**src/rtl/fetch_stage_q_pkg.sv**
```systemverilog
`default_nettype none
// ------------------------------------------------------------------
// fetch_stage_q_pkg : shared widths, field helpers and ROM constants
// Rev 1.0
// ------------------------------------------------------------------
package fetch_stage_q_pkg;

  localparam int unsigned c_pc_w     = 8;
  localparam int unsigned c_inst_w   = 16;
  localparam int unsigned c_d_w      = 4;
  localparam int unsigned c_addr_w   = 8;
  localparam int unsigned c_tag_w    = 2;
  localparam int unsigned c_qdepth   = 4;

  // ROM image is generated from the address so no external hex file is needed
  localparam int unsigned c_rom_mask = 'h5A;
  localparam int unsigned c_rom_off  = 'h31;

  typedef enum logic [1:0] {
    CNT_HOLD = 2'd0,
    CNT_INC  = 2'd1,
    CNT_DEC  = 2'd2
  } cnt_op_e;

  // D field occupies inst[INST_W-5 -: D_W]
  function automatic int unsigned d_lsb(input int unsigned inst_w, input int unsigned d_w);
    return inst_w - 4 - d_w;
  endfunction

endpackage
`default_nettype wire

```
**src/rtl/fetch_stage_q_if.sv**
```systemverilog
`default_nettype none
// ------------------------------------------------------------------
// fetch_stage_q_if : redirect/hold controls and decode-side handshake
// Rev 1.0
// ------------------------------------------------------------------
interface fetch_stage_q_if
  import fetch_stage_q_pkg::*;
#(
  parameter int unsigned PC_W   = c_pc_w,
  parameter int unsigned INST_W = c_inst_w,
  parameter int unsigned D_W    = c_d_w,
  parameter int unsigned ADDR_W = c_addr_w,
  parameter int unsigned TAG_W  = c_tag_w,
  parameter int unsigned QDEPTH = c_qdepth
);

  logic                       fetch_hold;
  logic [TAG_W-1:0]           in_tag;
  logic                       redirect_vld;
  logic [PC_W-1:0]            redirect_pc;
  logic                       out_valid;
  logic                       out_ready;
  logic [PC_W-1:0]            out_pc;
  logic [INST_W-1:0]          out_inst;
  logic [D_W-1:0]             out_d;
  logic [ADDR_W-1:0]          out_addr;
  logic [TAG_W-1:0]           out_tag;
  logic [$clog2(QDEPTH):0]    q_count;

  modport master (
    output fetch_hold, in_tag, redirect_vld, redirect_pc, out_ready,
    input  out_valid, out_pc, out_inst, out_d, out_addr, out_tag, q_count
  );

  modport slave (
    input  fetch_hold, in_tag, redirect_vld, redirect_pc, out_ready,
    output out_valid, out_pc, out_inst, out_d, out_addr, out_tag, q_count
  );

endinterface
`default_nettype wire

```
**src/rtl/fetch_stage_q_rom.sv**
```systemverilog
`default_nettype none
// ------------------------------------------------------------------
// fetch_stage_q_rom : combinational instruction ROM, PC -> word
// Rev 1.0
// ------------------------------------------------------------------
module fetch_stage_q_rom
  import fetch_stage_q_pkg::*;
#(
  parameter int unsigned PC_W   = c_pc_w,
  parameter int unsigned INST_W = c_inst_w
) (
  input  logic [PC_W-1:0]   addr,
  output logic [INST_W-1:0] data
);

  localparam logic [PC_W-1:0] c_mask = PC_W'(c_rom_mask);
  localparam logic [PC_W-1:0] c_off  = PC_W'(c_rom_off);

  logic [2*PC_W-1:0] w_word;

  assign w_word = {addr ^ c_mask, addr + c_off};
  assign data   = INST_W'(w_word);

endmodule
`default_nettype wire

```
**src/rtl/fetch_stage_q.sv**
```systemverilog
`default_nettype none
// ------------------------------------------------------------------
// fetch_stage_q : fetch PC, ROM read and prefetch queue with redirect
// Rev 1.0
// ------------------------------------------------------------------
module fetch_stage_q
  import fetch_stage_q_pkg::*;
#(
  parameter int unsigned PC_W   = c_pc_w,
  parameter int unsigned INST_W = c_inst_w,
  parameter int unsigned D_W    = c_d_w,
  parameter int unsigned ADDR_W = c_addr_w,
  parameter int unsigned TAG_W  = c_tag_w,
  parameter int unsigned QDEPTH = c_qdepth
) (
  input  logic            clk,
  input  logic            en,
  fetch_stage_q_if.slave  fs
);

  localparam int unsigned PTR_W = $clog2(QDEPTH);
  localparam int unsigned CNT_W = PTR_W + 1;
  localparam int unsigned D_LSB = d_lsb(INST_W, D_W);
  localparam logic [CNT_W-1:0] c_full = CNT_W'(QDEPTH);

  typedef struct packed {
    logic [PC_W-1:0]   pc;
    logic [INST_W-1:0] inst;
    logic [TAG_W-1:0]  tag;
  } entry_t;

  entry_t            r_mem [QDEPTH];
  logic [PTR_W-1:0]  r_head;
  logic [PTR_W-1:0]  r_tail;
  logic [CNT_W-1:0]  r_count;
  logic [PC_W-1:0]   r_fetch_pc;

  logic [INST_W-1:0] w_rom_data;
  logic              w_valid;
  logic              w_pop;
  logic              w_push;
  cnt_op_e           w_cnt_op;
  entry_t            w_head;

  fetch_stage_q_rom #(
    .PC_W   (PC_W),
    .INST_W (INST_W)
  ) u_rom (
    .addr (r_fetch_pc),
    .data (w_rom_data)
  );

  assign w_valid = (r_count != '0);
  assign w_pop   = w_valid & fs.out_ready;
  // A full queue still accepts a fetch when the head leaves in the same cycle
  assign w_push  = ~fs.redirect_vld & ~fs.fetch_hold & ((r_count != c_full) | w_pop);

  always_comb begin
    w_cnt_op = CNT_HOLD;
    if (w_push && !w_pop) begin
      w_cnt_op = CNT_INC;
    end else if (!w_push && w_pop) begin
      w_cnt_op = CNT_DEC;
    end
  end

  always_ff @(posedge clk) begin
    if (!en) begin
      r_fetch_pc <= '0;
      r_head     <= '0;
      r_tail     <= '0;
      r_count    <= '0;
    end else if (fs.redirect_vld) begin
      r_fetch_pc <= fs.redirect_pc;
      r_head     <= '0;
      r_tail     <= '0;
      r_count    <= '0;
    end else begin
      if (w_push) begin
        r_fetch_pc <= r_fetch_pc + PC_W'(1);
        r_tail     <= r_tail + PTR_W'(1);
      end
      if (w_pop) begin
        r_head <= r_head + PTR_W'(1);
      end
      case (w_cnt_op)
        CNT_INC: r_count <= r_count + CNT_W'(1);
        CNT_DEC: r_count <= r_count - CNT_W'(1);
        default: r_count <= r_count;
      endcase
    end
  end

  // Storage carries no reset; occupancy alone decides what is valid
  always_ff @(posedge clk) begin
    if (en && w_push) begin
      r_mem[r_tail] <= '{pc: r_fetch_pc, inst: w_rom_data, tag: fs.in_tag};
    end
  end

  assign w_head = r_mem[r_head];

  assign fs.out_valid = w_valid;
  assign fs.q_count   = r_count;
  assign fs.out_pc    = w_valid ? w_head.pc                   : '0;
  assign fs.out_inst  = w_valid ? w_head.inst                 : '0;
  assign fs.out_d     = w_valid ? w_head.inst[D_LSB +: D_W]   : '0;
  assign fs.out_addr  = w_valid ? w_head.inst[ADDR_W-1:0]     : '0;
  assign fs.out_tag   = w_valid ? w_head.tag                  : '0;

endmodule
`default_nettype wire

```
**src/flat_wrapper.sv**
```systemverilog
// flat-port wrapper written by rule: the top's interface ports become plain ports
module fetch_stage_q_flat import fetch_stage_q_pkg::*;
#(
  parameter int unsigned PC_W   = c_pc_w,
  parameter int unsigned INST_W = c_inst_w,
  parameter int unsigned D_W    = c_d_w,
  parameter int unsigned ADDR_W = c_addr_w,
  parameter int unsigned TAG_W  = c_tag_w,
  parameter int unsigned QDEPTH = c_qdepth
)
  (clk, en, fs_fetch_hold, fs_in_tag, fs_redirect_vld, fs_redirect_pc, fs_out_ready, fs_out_valid, fs_out_pc, fs_out_inst, fs_out_d, fs_out_addr, fs_out_tag, fs_q_count);
  fetch_stage_q_if #(.PC_W(PC_W), .INST_W(INST_W), .D_W(D_W), .ADDR_W(ADDR_W), .TAG_W(TAG_W), .QDEPTH(QDEPTH)) fs_i ();
  input  logic clk;
  input  logic en;
  input wire logic [$bits(fs_i.fetch_hold)-1:0] fs_fetch_hold;
  input wire logic [$bits(fs_i.in_tag)-1:0] fs_in_tag;
  input wire logic [$bits(fs_i.redirect_vld)-1:0] fs_redirect_vld;
  input wire logic [$bits(fs_i.redirect_pc)-1:0] fs_redirect_pc;
  input wire logic [$bits(fs_i.out_ready)-1:0] fs_out_ready;
  output wire logic [$bits(fs_i.out_valid)-1:0] fs_out_valid;
  output wire logic [$bits(fs_i.out_pc)-1:0] fs_out_pc;
  output wire logic [$bits(fs_i.out_inst)-1:0] fs_out_inst;
  output wire logic [$bits(fs_i.out_d)-1:0] fs_out_d;
  output wire logic [$bits(fs_i.out_addr)-1:0] fs_out_addr;
  output wire logic [$bits(fs_i.out_tag)-1:0] fs_out_tag;
  output wire logic [$bits(fs_i.q_count)-1:0] fs_q_count;
  assign fs_i.fetch_hold = fs_fetch_hold;
  assign fs_i.in_tag = fs_in_tag;
  assign fs_i.redirect_vld = fs_redirect_vld;
  assign fs_i.redirect_pc = fs_redirect_pc;
  assign fs_i.out_ready = fs_out_ready;
  assign fs_out_valid = fs_i.out_valid;
  assign fs_out_pc = fs_i.out_pc;
  assign fs_out_inst = fs_i.out_inst;
  assign fs_out_d = fs_i.out_d;
  assign fs_out_addr = fs_i.out_addr;
  assign fs_out_tag = fs_i.out_tag;
  assign fs_q_count = fs_i.q_count;
  fetch_stage_q #(.PC_W(PC_W), .INST_W(INST_W), .D_W(D_W), .ADDR_W(ADDR_W), .TAG_W(TAG_W), .QDEPTH(QDEPTH)) u_core (.clk(clk), .en(en), .fs(fs_i));
endmodule
```
**config.mk**
```make
export PLATFORM = asap7
export DESIGN_NAME = fetch_stage_q_flat
export DESIGN_NICKNAME = d
export VERILOG_FILES = /design/src/rtl/fetch_stage_q_pkg.sv /design/src/rtl/fetch_stage_q_if.sv /design/src/rtl/fetch_stage_q_rom.sv /design/src/rtl/fetch_stage_q.sv /design/src/flat_wrapper.sv
export SDC_FILE = /design/constraint.sdc
export NUM_CORES = 1
export LEC_CHECK = 0
export BUFFER_PORTS_ARGS = -buffer_cell BUFx2_ASAP7_75t_R
export CORE_MARGIN = 0.5
export CORE_UTILIZATION = 40
export CORNER = TC
export CTS_CLUSTER_DIAMETER = 30
export DETAILED_ROUTE_END_ITERATION = 8
export GPL_ROUTABILITY_DRIVEN = 0
export GPL_TIMING_DRIVEN = 0
export HOLD_SLACK_MARGIN = 10.0
export PLACE_DENSITY = 0.55
export SLEW_MARGIN = 10
export SYNTH_ARGS = -nofsm -noshare
export SYNTH_HDL_FRONTEND = slang
export SYNTH_SLANG_ARGS = --single-unit
```
**constraint.sdc**
```tcl
# times in ps, capacitances in fF
create_clock -name clk -period 510 [get_ports clk]
set_input_delay 25.5 -clock clk [delete_from_list [all_inputs] [get_ports clk]]
set_output_delay 25.5 -clock clk [all_outputs]
set_load 0.5 [all_outputs]
```
==> impl_metrics.csv, run 1 <==
group,metric,value,unit
sta,max_slew_margin,50.9,%
yosys,yosys.area.top_type,"DFFHQNx1",
floorplan,initial_core_util,40.8,%
cells_and_area,multi_input_area,38.4,µm²
sta,final.setup.tns,0,ps
run_status,status,"finished clean",
floorplan,dieArea,225,µm²
route,dr_total_vias,5687,
setup_path,worst-r2r-setup-slack,227,ps
yosys,synthTopCellsByCount,"DFFHQNx1 (105), INVx1 (68), NAND2x1 (60), OA21x2 (60), OA211x2 (48)",
route,first_iter_violations,132,
hold_path,hold_class,"in -> reg",
setup_path,setup.worst_path.end,"fs_out_inst[6]",
placed_design,io_buffers,55,
setup_path,crit_type,"reg -> out",
sta,fmax,2.70,GHz
sta,finalHoldViolCount,0,
pwr,vdd_drop_max,1.73,mV
global_routing,grt_max_degree,17,
clock_network,clkTransAtPathRegs,32,ps
setup_path,path_cells,"BUFx2, BUFx2, BUFx2, OA211x2, OA21x2, BUFx2, BUFx2",
setup_path,crit_buf_inv,5,
cells_and_area,drive_gt1_share,43.4,%
clock_network,cts_root_buffer,"BUFx4",
global_routing,grt_pass1_wl,2.77,mm
yosys,synth-seq-cells,105,
yosys,synth_comb_area_leader,"compound AO/OA/AOI/OAI gates",
clock_network,cts_buffer_depth,2,
pwr,power-per-cell-area,6420,mW/mm²
yosys,postSynthAreaPerCell,0.127,µm²
setup_path,crit_fanout,10,
yosys,synthCells,615,
yosys,yosys.cell_count.top_type,"DFFHQNx1",
pwr,seqPwrFrac,52.6,%
floorplan,rows,51,
setup_path,r2r-start,"u_core.fs.q_count[0]$_SDFFE_PP0P_",
setup_path,crit_cells,7,
setup_path,crit_path_start_kind,"register",
cells_and_area,diodes,0,
global_routing,m2_usage,23.9,%
sta,slew_viol_final,0,
setup_path,required,485,ps
cells_and_area,final_nets,720,
clock_network,insertion_delay,67,ps
clock_network,cts_sinks,105,
global_routing,use_m4,1.63,%
yosys,synth-xor-area-share,2.25,%
yosys,synthSimpleGateAreaFrac,17.4,%
floorplan,ios,57,
global_routing,grt_util_all_layers,10.1,%
clock_network,cts_inserted_buffers,9,
run,cap_violations,0,
yosys,synthArstFlopShare,0,%
global_routing,grt_use_m3,20.8,%
pwr,switchingPower,146,µW
setup_path,cp_slowest_cell,"DFFHQNx1",
setup_path,r2r_cells,6,
route,wire_per_inst,2.29,µm
sta,worst_pin_slew,157,ps
yosys,ys_warn_count,1,
sta,rsz0062_at_grt,"false",
cells_and_area,n_fill_cell,1036,
cells_and_area,regArea,30.6,µm²
placed_design,hpwl,1.32,mm
setup_path,worstReg2RegEnd,"u_core.r_mem[0][5]$_DFFE_PP_",
cells_and_area,area.growth.synth_to_final,14.1,%
setup_path,end_kind,"primary output",
yosys,synth_top_area_share,39.1,%
sta,setup_viol,0,
clock_network,cts_setup_buffers,0,
clock_network,postCtsResizedCells,0,
setup_path,crit_family,"buffers and inverters",
pwr,swShare,25.4,%
yosys,ys_types,30,
floorplan,die_h,15.0,µm
pwr,finalPower,574,µW
setup_path,slowest_delay,52,ps
route,via_per_inst,7.00,
yosys,synth_compound_gate_area_share,29.3,%
yosys,synth_area_leaders,"DFFHQNx1 (39%), OA21x2 (7.8%), OA211x2 (7.1%)",
yosys,syn-cell-area,78.3,µm²
global_routing,grt-busiest-layer,"M2",
yosys,syn-num-nets,630,
route,postRouteAntennaNets,0,
pwr,p_int,428,µW
pwr,p_leak,0.0895,µW
pwr,pwr-share-comb,18.2,%
clock_network,cts-htree-levels,3,
setup_path,arrival,345,ps
route,dr.pass1.iters,4,
sta,fin_crit_sh,72.7,%
pwr,p_clk_share,29.1,%
yosys,ys.flop_type,"DFFHQNx1",
setup_path,path_common_cell,"BUFx2",
floorplan,die_x,15.0,µm
yosys,synth_fa_ha_area_share,0,%
floorplan,design.core.area,192,µm²
clock_network,tritoncts,"built",
global_routing,grt-ovfl-total,0,
route,drt-total-wl,1.86,mm
route,drc,0,
global_routing,grt_pass1_vias,5023,
sta,period_needed,371,ps
yosys,yosysSeqAreaShare,39.1,%
sta,fin_worst_skew,5.22,ps
sta,holdWs,12.2,ps
-- cells by family after synthesis --
family,count (synthesis)
simple gates,150
buf+inv,136
xor+xnor,11
flops,105
compound gates,213
-- worst reg2reg max path, stage delays in order, from the launching register on --
cell and delay (ps):
DFFHQNx1 58, BUFx4f 28, AND2x4 25, AOI211x1 73, BUFx6f 56, NOR2x1 14
AO21x2 17
-- how the worst min path moves through the flow --
stage                                                   end  cells after the start                         start  slack (ps)
final                     u_core.fs.q_count[0]$_SDFFE_PP0P_                      4                  fs_out_ready          12
after global routing      u_core.fs.q_count[0]$_SDFFE_PP0P_                      4                  fs_out_ready          10
after CTS                 u_core.r_fetch_pc[2]$_SDFFE_PN0P_                      4             fs_redirect_pc[2]          10
after detailed placement       u_core.r_mem[3][6]$_DFFE_PP_                      1  u_core.r_mem[3][6]$_DFFE_PP_          53
after global placement         u_core.r_mem[3][4]$_DFFE_PP_                      1  u_core.r_mem[3][4]$_DFFE_PP_          53
after floorplan                u_core.r_mem[0][0]$_DFFE_PP_                      1                  fs_in_tag[0]          34
-- per-stage QoR --
stage	utilization, %	cells	instance area, µm²	setup WS, ps
floorplan	-	615	78.3	264
global placement	44.5	772	85.3	215
detailed placement	44.5	772	85.3	213
CTS	46.3	806	88.9	134
global route	46.6	812	89.3	125
finish	46.6	812	89.3	139
-- final cells by class --
class,count,area share (%)
Buffer,68,7.10
Sequential cell,105,34.3
Clock buffer,14,2.40
Multi-Input combinational cell,374,43.0
Clock inverter,2,0.163
Timing Repair Buffer,79,6.45
Inverter,68,3.33
Tap cell,102,3.33
-- registers in the layout, indices dropped and copies added (netlist names), named ones only --
register	count
u_core.fs.q_count	3
u_core.r_fetch_pc	8
u_core.r_head	2
u_core.r_mem	88
u_core.r_tail	2
-- timing repair --
action / 4_1_cts / 5_1_grt
hold buffers: 18 / 6
endpoints found under the setup margin: 0 / 0
endpoints found under the hold margin: 21 / 6
-- cell usage in the layout (no fill, tap or decap), types with 3 or more instances in the layout --
| cell | n |
|---|---|
| BUFx2 | 128 |
| DFFHQNx1 | 105 |
| INVx1 | 68 |
| NAND2x1 | 60 |
| OA21x2 | 60 |
| OA211x2 | 48 |
| AO21x1 | 47 |
| AND3x1 | 42 |
| AOI21x1 | 34 |
| AND2x2 | 18 |
| XNOR2x2 | 11 |
| NOR2x1 | 10 |
| OAI21x1 | 10 |
| BUFx4 | 9 |
| BUFx6f | 8 |
| BUFx3 | 7 |
| OR3x1 | 6 |
| AO32x1 | 6 |
| OR4x1 | 4 |
| AOI211x1 | 4 |
| BUFx4f | 3 |
| BUFx12f | 3 |
| NAND2x2 | 3 |
-- layer usage --
| metal | wire length (µm) | up-vias |
|---|---|---|
| M1 | - | 2234 |
| M2 | 769 | 3148 |
| M3 | 928 | 264 |
| M4 | 121 | 41 |
| M5 | 41 | 0 |
| M6 | 0 | 0 |
| M7 | 0 | - |
-- power by group through the flow --
| stage | sequential, µW | clock (µW) | combinational [µW] |
|---|---|---|---|
| 6_report | 302 | 167 | 105 |
| 5_1_grt | 303 | 176 | 110 |
| 4_1_cts | 302 | 169 | 104 |
| 3_5_place_dp | 313 | 0 | 102 |
| 3_3_place_gp | 313 | 0 | 101 |
| 2_1_floorplan | 311 | 0 | 85.7 |
No activity file was read; power rests on OpenSTA's default activity.
==> inputs of run 2 (changes only) <==
Clock period 510 ps to 351 ps, I/O delays scaled along.
==> run 2 against run 1 <==
  * Power rose by 46%
  * Clock skew increased by 0.21 ps
  * Critical path depth unchanged
  * Combinational power rose by 48%
  * Critical path type unchanged
  * Critical endpoint is now fs_out_inst[11]
  * Largest cell class unchanged
==> impl_metrics.csv, run 2 (synthesis results as in run 1) <==
group,metric,value,unit
pwr,swShare,25.4,%
clock_network,cts_sinks,105,
pwr,p_leak,0.0911,µW
sta,period_needed,338,ps
sta,final.setup.tns,0,ps
floorplan,initial_core_util,40.8,%
sta,fin_crit_sh,96.2,%
floorplan,rows,51,
sta,finalHoldViolCount,0,
pwr,vdd_drop_max,2.61,mV
sta,fin_worst_skew,5.43,ps
cells_and_area,final_nets,731,
route,wire_per_inst,2.26,µm
clock_network,insertion_delay,68,ps
clock_network,cts_root_buffer,"BUFx4",
sta,holdWs,15.6,ps
route,via_per_inst,6.99,
floorplan,dieArea,225,µm²
floorplan,die_x,15.0,µm
sta,fmax,2.96,GHz
cells_and_area,diodes,0,
cells_and_area,mostFrequentLayoutCells,"BUFx2 (134), DFFHQNx1 (105), INVx1 (68), NAND2x1 (60), OA21x2 (60)",
sta,slew_viol_final,0,
setup_path,crit_fanout,10,
global_routing,grt_pass1_vias,5116,
pwr,pwr-share-comb,18.5,%
floorplan,ios,57,
floorplan,die_h,15.0,µm
setup_path,arrival,320,ps
cells_and_area,largest_reg_flops,88,
global_routing,grt-ovfl-total,0,
cells_and_area,n_fill_cell,1049,
clock_network,cts_inserted_buffers,9,
placed_design,hpwl,1.32,mm
setup_path,crit_path_start_kind,"register",
placed_design,dp_cells,772,
pwr,seqPwrFrac,52.4,%
global_routing,grt_max_degree,17,
sta,max_slew_margin,51.2,%
cells_and_area,area.growth.synth_to_final,15.3,%
clock_network,cts_buffer_depth,2,
pwr,p_clk_share,29.1,%
route,dr.pass1.iters,4,
route,drt-total-wl,1.86,mm
pwr,power-per-cell-area,9270,mW/mm²
placed_design,io_buffers,55,
clock_network,clkTransAtPathRegs,32,ps
pwr,switchingPower,213,µW
route,drc,0,
global_routing,grt_util_all_layers,10.2,%
pwr,p_int,624,µW
cells_and_area,regMostFlops,"u_core.r_mem",
cells_and_area,drive_gt1_share,44.2,%
floorplan,design.core.area,192,µm²
setup_path,crit_type,"reg -> out",
cells_and_area,instances_no_fill,823,
route,first_iter_violations,141,
setup_path,end_kind,"primary output",
sta,setup_viol,0,
route,postRouteAntennaNets,0,
clock_network,cts_setup_buffers,0,
route,dr_total_vias,5756,
run_status,status,"finished clean",
hold_path,hold_class,"in -> reg",
setup_path,required,333,ps
sta,worst_pin_slew,156,ps
clock_network,cts-htree-levels,3,
cells_and_area,layout_commonest_cell,"BUFx2",
sta,rsz0062_at_grt,"false",
run,cap_violations,0,
clock_network,tritoncts,"built",
global_routing,grt_pass1_wl,2.79,mm
run 2: stage by stage:
step,cell area [µm²],setup WS (ps),power (µW),util (%)
finish,90.3,13.4,837,47.1
global route,90.3,1.94,859,47.1
CTS,90.2,4.39,840,47.0
detailed placement,85.3,62.4,602,44.5
global placement,85.3,63.8,601,44.5
floorplan,78.3,109,576,-
run 2: worst max-delay path, stage by stage, from the launching register on:
cell,delay (ps)
DFFHQNx1,54
BUFx2,28
BUFx2,47
NAND2x1,16
OA211x2,38
OA21x2,28
BUFx2,20
BUFx2,17
run 2: area by class of cell:
| cell class | count | area (µm²) | area share [%] |
|---|---|---|---|
| multi-input combinational | 374 | 38.4 | 42.5 |
| sequential | 105 | 30.6 | 33.9 |
| timing repair buffer | 90 | 6.56 | 7.27 |
| buffer | 68 | 6.50 | 7.20 |
| inverter | 68 | 2.97 | 3.29 |
| tap | 102 | 2.97 | 3.29 |
| clock buffer | 14 | 2.14 | 2.37 |
| clock inverter | 2 | 0.146 | 0.161 |
run 2: metal layers:
metal  track usage (%)  wire [µm]  share of wire [%]  vias to the layer above
M1                   -          -                  -                     2256
M5                2.63         42                2.3                        0
M2                24.1        762                 41                     3167
M7                   0          0                  0                        -
M3                20.9        930                 50                      291
M4                1.63        129                6.9                       42
M6                   0          0                  0                        0
run 2: power by group through the flow:
stage / clock (µW) / sequential (µW) / combinational [µW]
after floorplan: 0 / 452 / 124
after global placement: 0 / 454 / 147
after detailed placement: 0 / 455 / 148
after CTS: 246 / 439 / 155
after global routing: 255 / 441 / 163
final: 243 / 439 / 155
run 2: what timing repair did:
action,4_1_cts,5_1_grt
gates resized for setup,3,5
setup endpoints to repair,15,11
hold buffers,35,0
hold endpoints to repair,25,0
gates cloned,0,0
run 2: worst paths after layout:
kind                            slack, ps                              start  cells past startpoint                       endpoint
worst max register to register         66  u_core.fs.q_count[0]$_SDFFE_PP0P_                      6   u_core.r_mem[0][0]$_DFFE_PP_
worst min register to register         52       u_core.r_mem[3][6]$_DFFE_PP_                      1   u_core.r_mem[3][6]$_DFFE_PP_
worst max-delay path                   13                           register                      7                fs_out_inst[11]
worst min-delay path                   16                                 en                      4  u_core.r_tail[1]$_SDFFE_PP0P_
==> inputs of run 3 (changes only) <==
Settings changed: CELL_PAD_IN_SITES_DETAIL_PLACEMENT from default to 1, CELL_PAD_IN_SITES_GLOBAL_PLACEMENT from default to 2, CORE_UTILIZATION 40 to 39, PLACE_DENSITY 0.55 to 0.77, REMOVE_ABC_BUFFERS from default to 1.
==> run 3 against run 2 <==
  * Worst setup slack worse by 0.84 ps
  * Die area is 2.4% higher
  * Via count is 3.6% lower
==> impl_metrics.csv, run 3 (synthesis results as in run 1) <==
group,metric,value,unit
run_status,status,"finished clean",
cells_and_area,n_fill_cell,1266,
sta,fin_worst_skew,4.52,ps
sta,worst_pin_slew,211,ps
route,drc,0,
sta,slew_viol_final,0,
clock_network,cts_root_buffer,"BUFx4",
sta,finalHoldViolCount,0,
setup_path,crit_buf_inv,0,
route,wire_per_inst,2.34,µm
floorplan,dieArea,230,µm²
global_routing,grt_max_degree,33,
cells_and_area,drive_gt1_share,39.9,%
placed_design,hpwl,1.01,mm
global_routing,grt_pass1_vias,5463,
setup_path,end_kind,"register",
cells_and_area,final_nets,672,
clock_network,cts_sinks,105,
hold_path,worstHoldPathCells,3,
pwr,p_leak,0.0821,µW
cells_and_area,diodes,0,
sta,rsz0062_at_grt,"false",
setup_path,worst-r2r-setup-slack,13,ps
global_routing,grt_pass1_wl,2.76,mm
setup_path,required,406,ps
pwr,power-per-cell-area,9380,mW/mm²
setup_path,crit_family,"compound AO/OA/AOI/OAI gates",
route,dr_total_vias,5548,
sta,max_slew_margin,34.2,%
sta,worst_slack,12.5,ps
pwr,vdd_drop_max,2.49,mV
floorplan,design.core.area,198,µm²
sta,period_needed,338,ps
hold_path,hold_class,"in -> reg",
placed_design,io_buffers,56,
placed_design,pre_cts_ws,-76.8,ps
sta,setup_viol,0,
cells_and_area,area.growth.synth_to_final,9.16,%
setup_path,r2r_cells,4,
setup_path,crit_fanout,17,
sta,final.setup.tns,0,ps
clock_network,clkTransAtPathRegs,30,ps
cells_and_area,mostFrequentLayoutCells,"DFFHQNx1 (103), BUFx2 (85), INVx1 (67), NAND2x1 (60), OA21x2 (60)",
floorplan,rows,52,
pwr,finalPower,802,µW
setup_path,r2r-start,"u_core.fs.q_count[0]$_SDFFE_PP0P_",
setup_path,crit_path_start_kind,"register",
route,dr.pass1.iters,4,
sta,holdWs,16.2,ps
setup_path,cp_slowest_cell,"DFFHQNx1",
route,postRouteAntennaNets,0,
cells_and_area,largest_reg_flops,88,
floorplan,ios,57,
setup_path,path_cells,"NAND2x1, OA211x2, NAND2x2, AO21x1",
clock_network,cts-htree-levels,3,
cells_and_area,layout_commonest_cell,"DFFHQNx1",
global_routing,grt-ovfl-total,0,
clock_network,cts_inserted_buffers,9,
setup_path,crit_cells,4,
run,cap_violations,0,
setup_path,worstReg2RegEnd,"u_core.r_mem[2][0]$_DFFE_PP_",
sta,fmax,2.95,GHz
setup_path,crit_type,"reg -> reg",
global_routing,grt_util_all_layers,9.72,%
setup_path,slowest_delay,95,ps
clock_network,tritoncts,"built",
setup_path,arrival,393,ps
route,via_per_inst,7.24,
floorplan,initial_core_util,39.6,%
route,first_iter_violations,79,
clock_network,cts_buffer_depth,2,
sta,fin_crit_sh,96.4,%
floorplan,die_x,15.2,µm
hold_path,worstHoldStart,"fs_redirect_vld",
cells_and_area,regMostFlops,"u_core.r_mem",
route,drt-total-wl,1.80,mm
clock_network,insertion_delay,67,ps
floorplan,die_h,15.2,µm
hold_path,hold_end,"u_core.r_fetch_pc[1]$_SDFFE_PN0P_",
run 3: metrics by stage:
step	std cells	area, µm²	utilization (%)
floorplan	547	72.0	-
global placement	707	79.1	40.0
detailed placement	709	79.8	40.3
CTS	766	85.5	43.2
global route	766	85.5	43.2
finish	766	85.5	43.2
run 3: cell type report:
class | instances | area (µm²) | share of cell area, %
clock inverters | 3 | 0.219 | 0.256
repair buffers | 94 | 7.64 | 8.94
flip-flops and latches | 105 | 30.7 | 35.9
well taps | 104 | 3.03 | 3.55
clock buffers | 13 | 1.75 | 2.05
inverters | 68 | 3.00 | 3.51
multi-input cells | 379 | 39.2 | 45.8
run 3: worst register-to-register path: stages (launching register included):
cell      delay (ps)
DFFHQNx1          95
NAND2x1           40
OA211x2           81
NAND2x2           78
AO21x1            33
run 3: repair_timing:
| action | 4_1_cts | 5_1_grt |
|---|---|---|
| pin swaps | 5 | 0 |
| gates resized for setup | 6 | 1 |
| setup endpoints to repair | 107 | 31 |
| cloned | 5 | 0 |
| hold buffers | 28 | 0 |
| hold endpoints to repair | 16 | 0 |
| setup buffers | 8 | 0 |
run 3: routing by layer:
| metal | share of wire (%) | track usage (%) | wire length [µm] |
|---|---|---|---|
| M7 | 0 | 0 | 0 |
| M6 | 0 | 0 | 0 |
| M5 | 2.1 | 2.13 | 37 |
| M4 | 5.5 | 1.73 | 99 |
| M3 | 51 | 20.5 | 914 |
| M2 | 41 | 22.6 | 744 |
run 3: worst max-delay path by stage:
| stage | startpoint | endpoint | slack, ps |
|---|---|---|---|
| detailed placement | u_core.fs.q_count[0]$_SDFFE_PP0P_ | u_core.r_mem[1][8]$_DFFE_PP_ | -77 |
| finish | u_core.fs.q_count[0]$_SDFFE_PP0P_ | u_core.r_mem[2][0]$_DFFE_PP_ | 13 |
| global route | u_core.fs.q_count[1]$_SDFFE_PP0P_ | u_core.r_mem[2][5]$_DFFE_PP_ | 3 |
| CTS | register | fs_out_d[2] | 7 |
| global placement | register | fs_out_inst[1] | -183 |
| floorplan | register | fs_out_d[0] | -88 |
run 3: power by group:
group / internal (µW) / total (µW) / switching (µW)
combinational: 83.6 / 141 / 57.5
sequential: 411 / 443 / 32.7
clock: 98.1 / 218 / 120
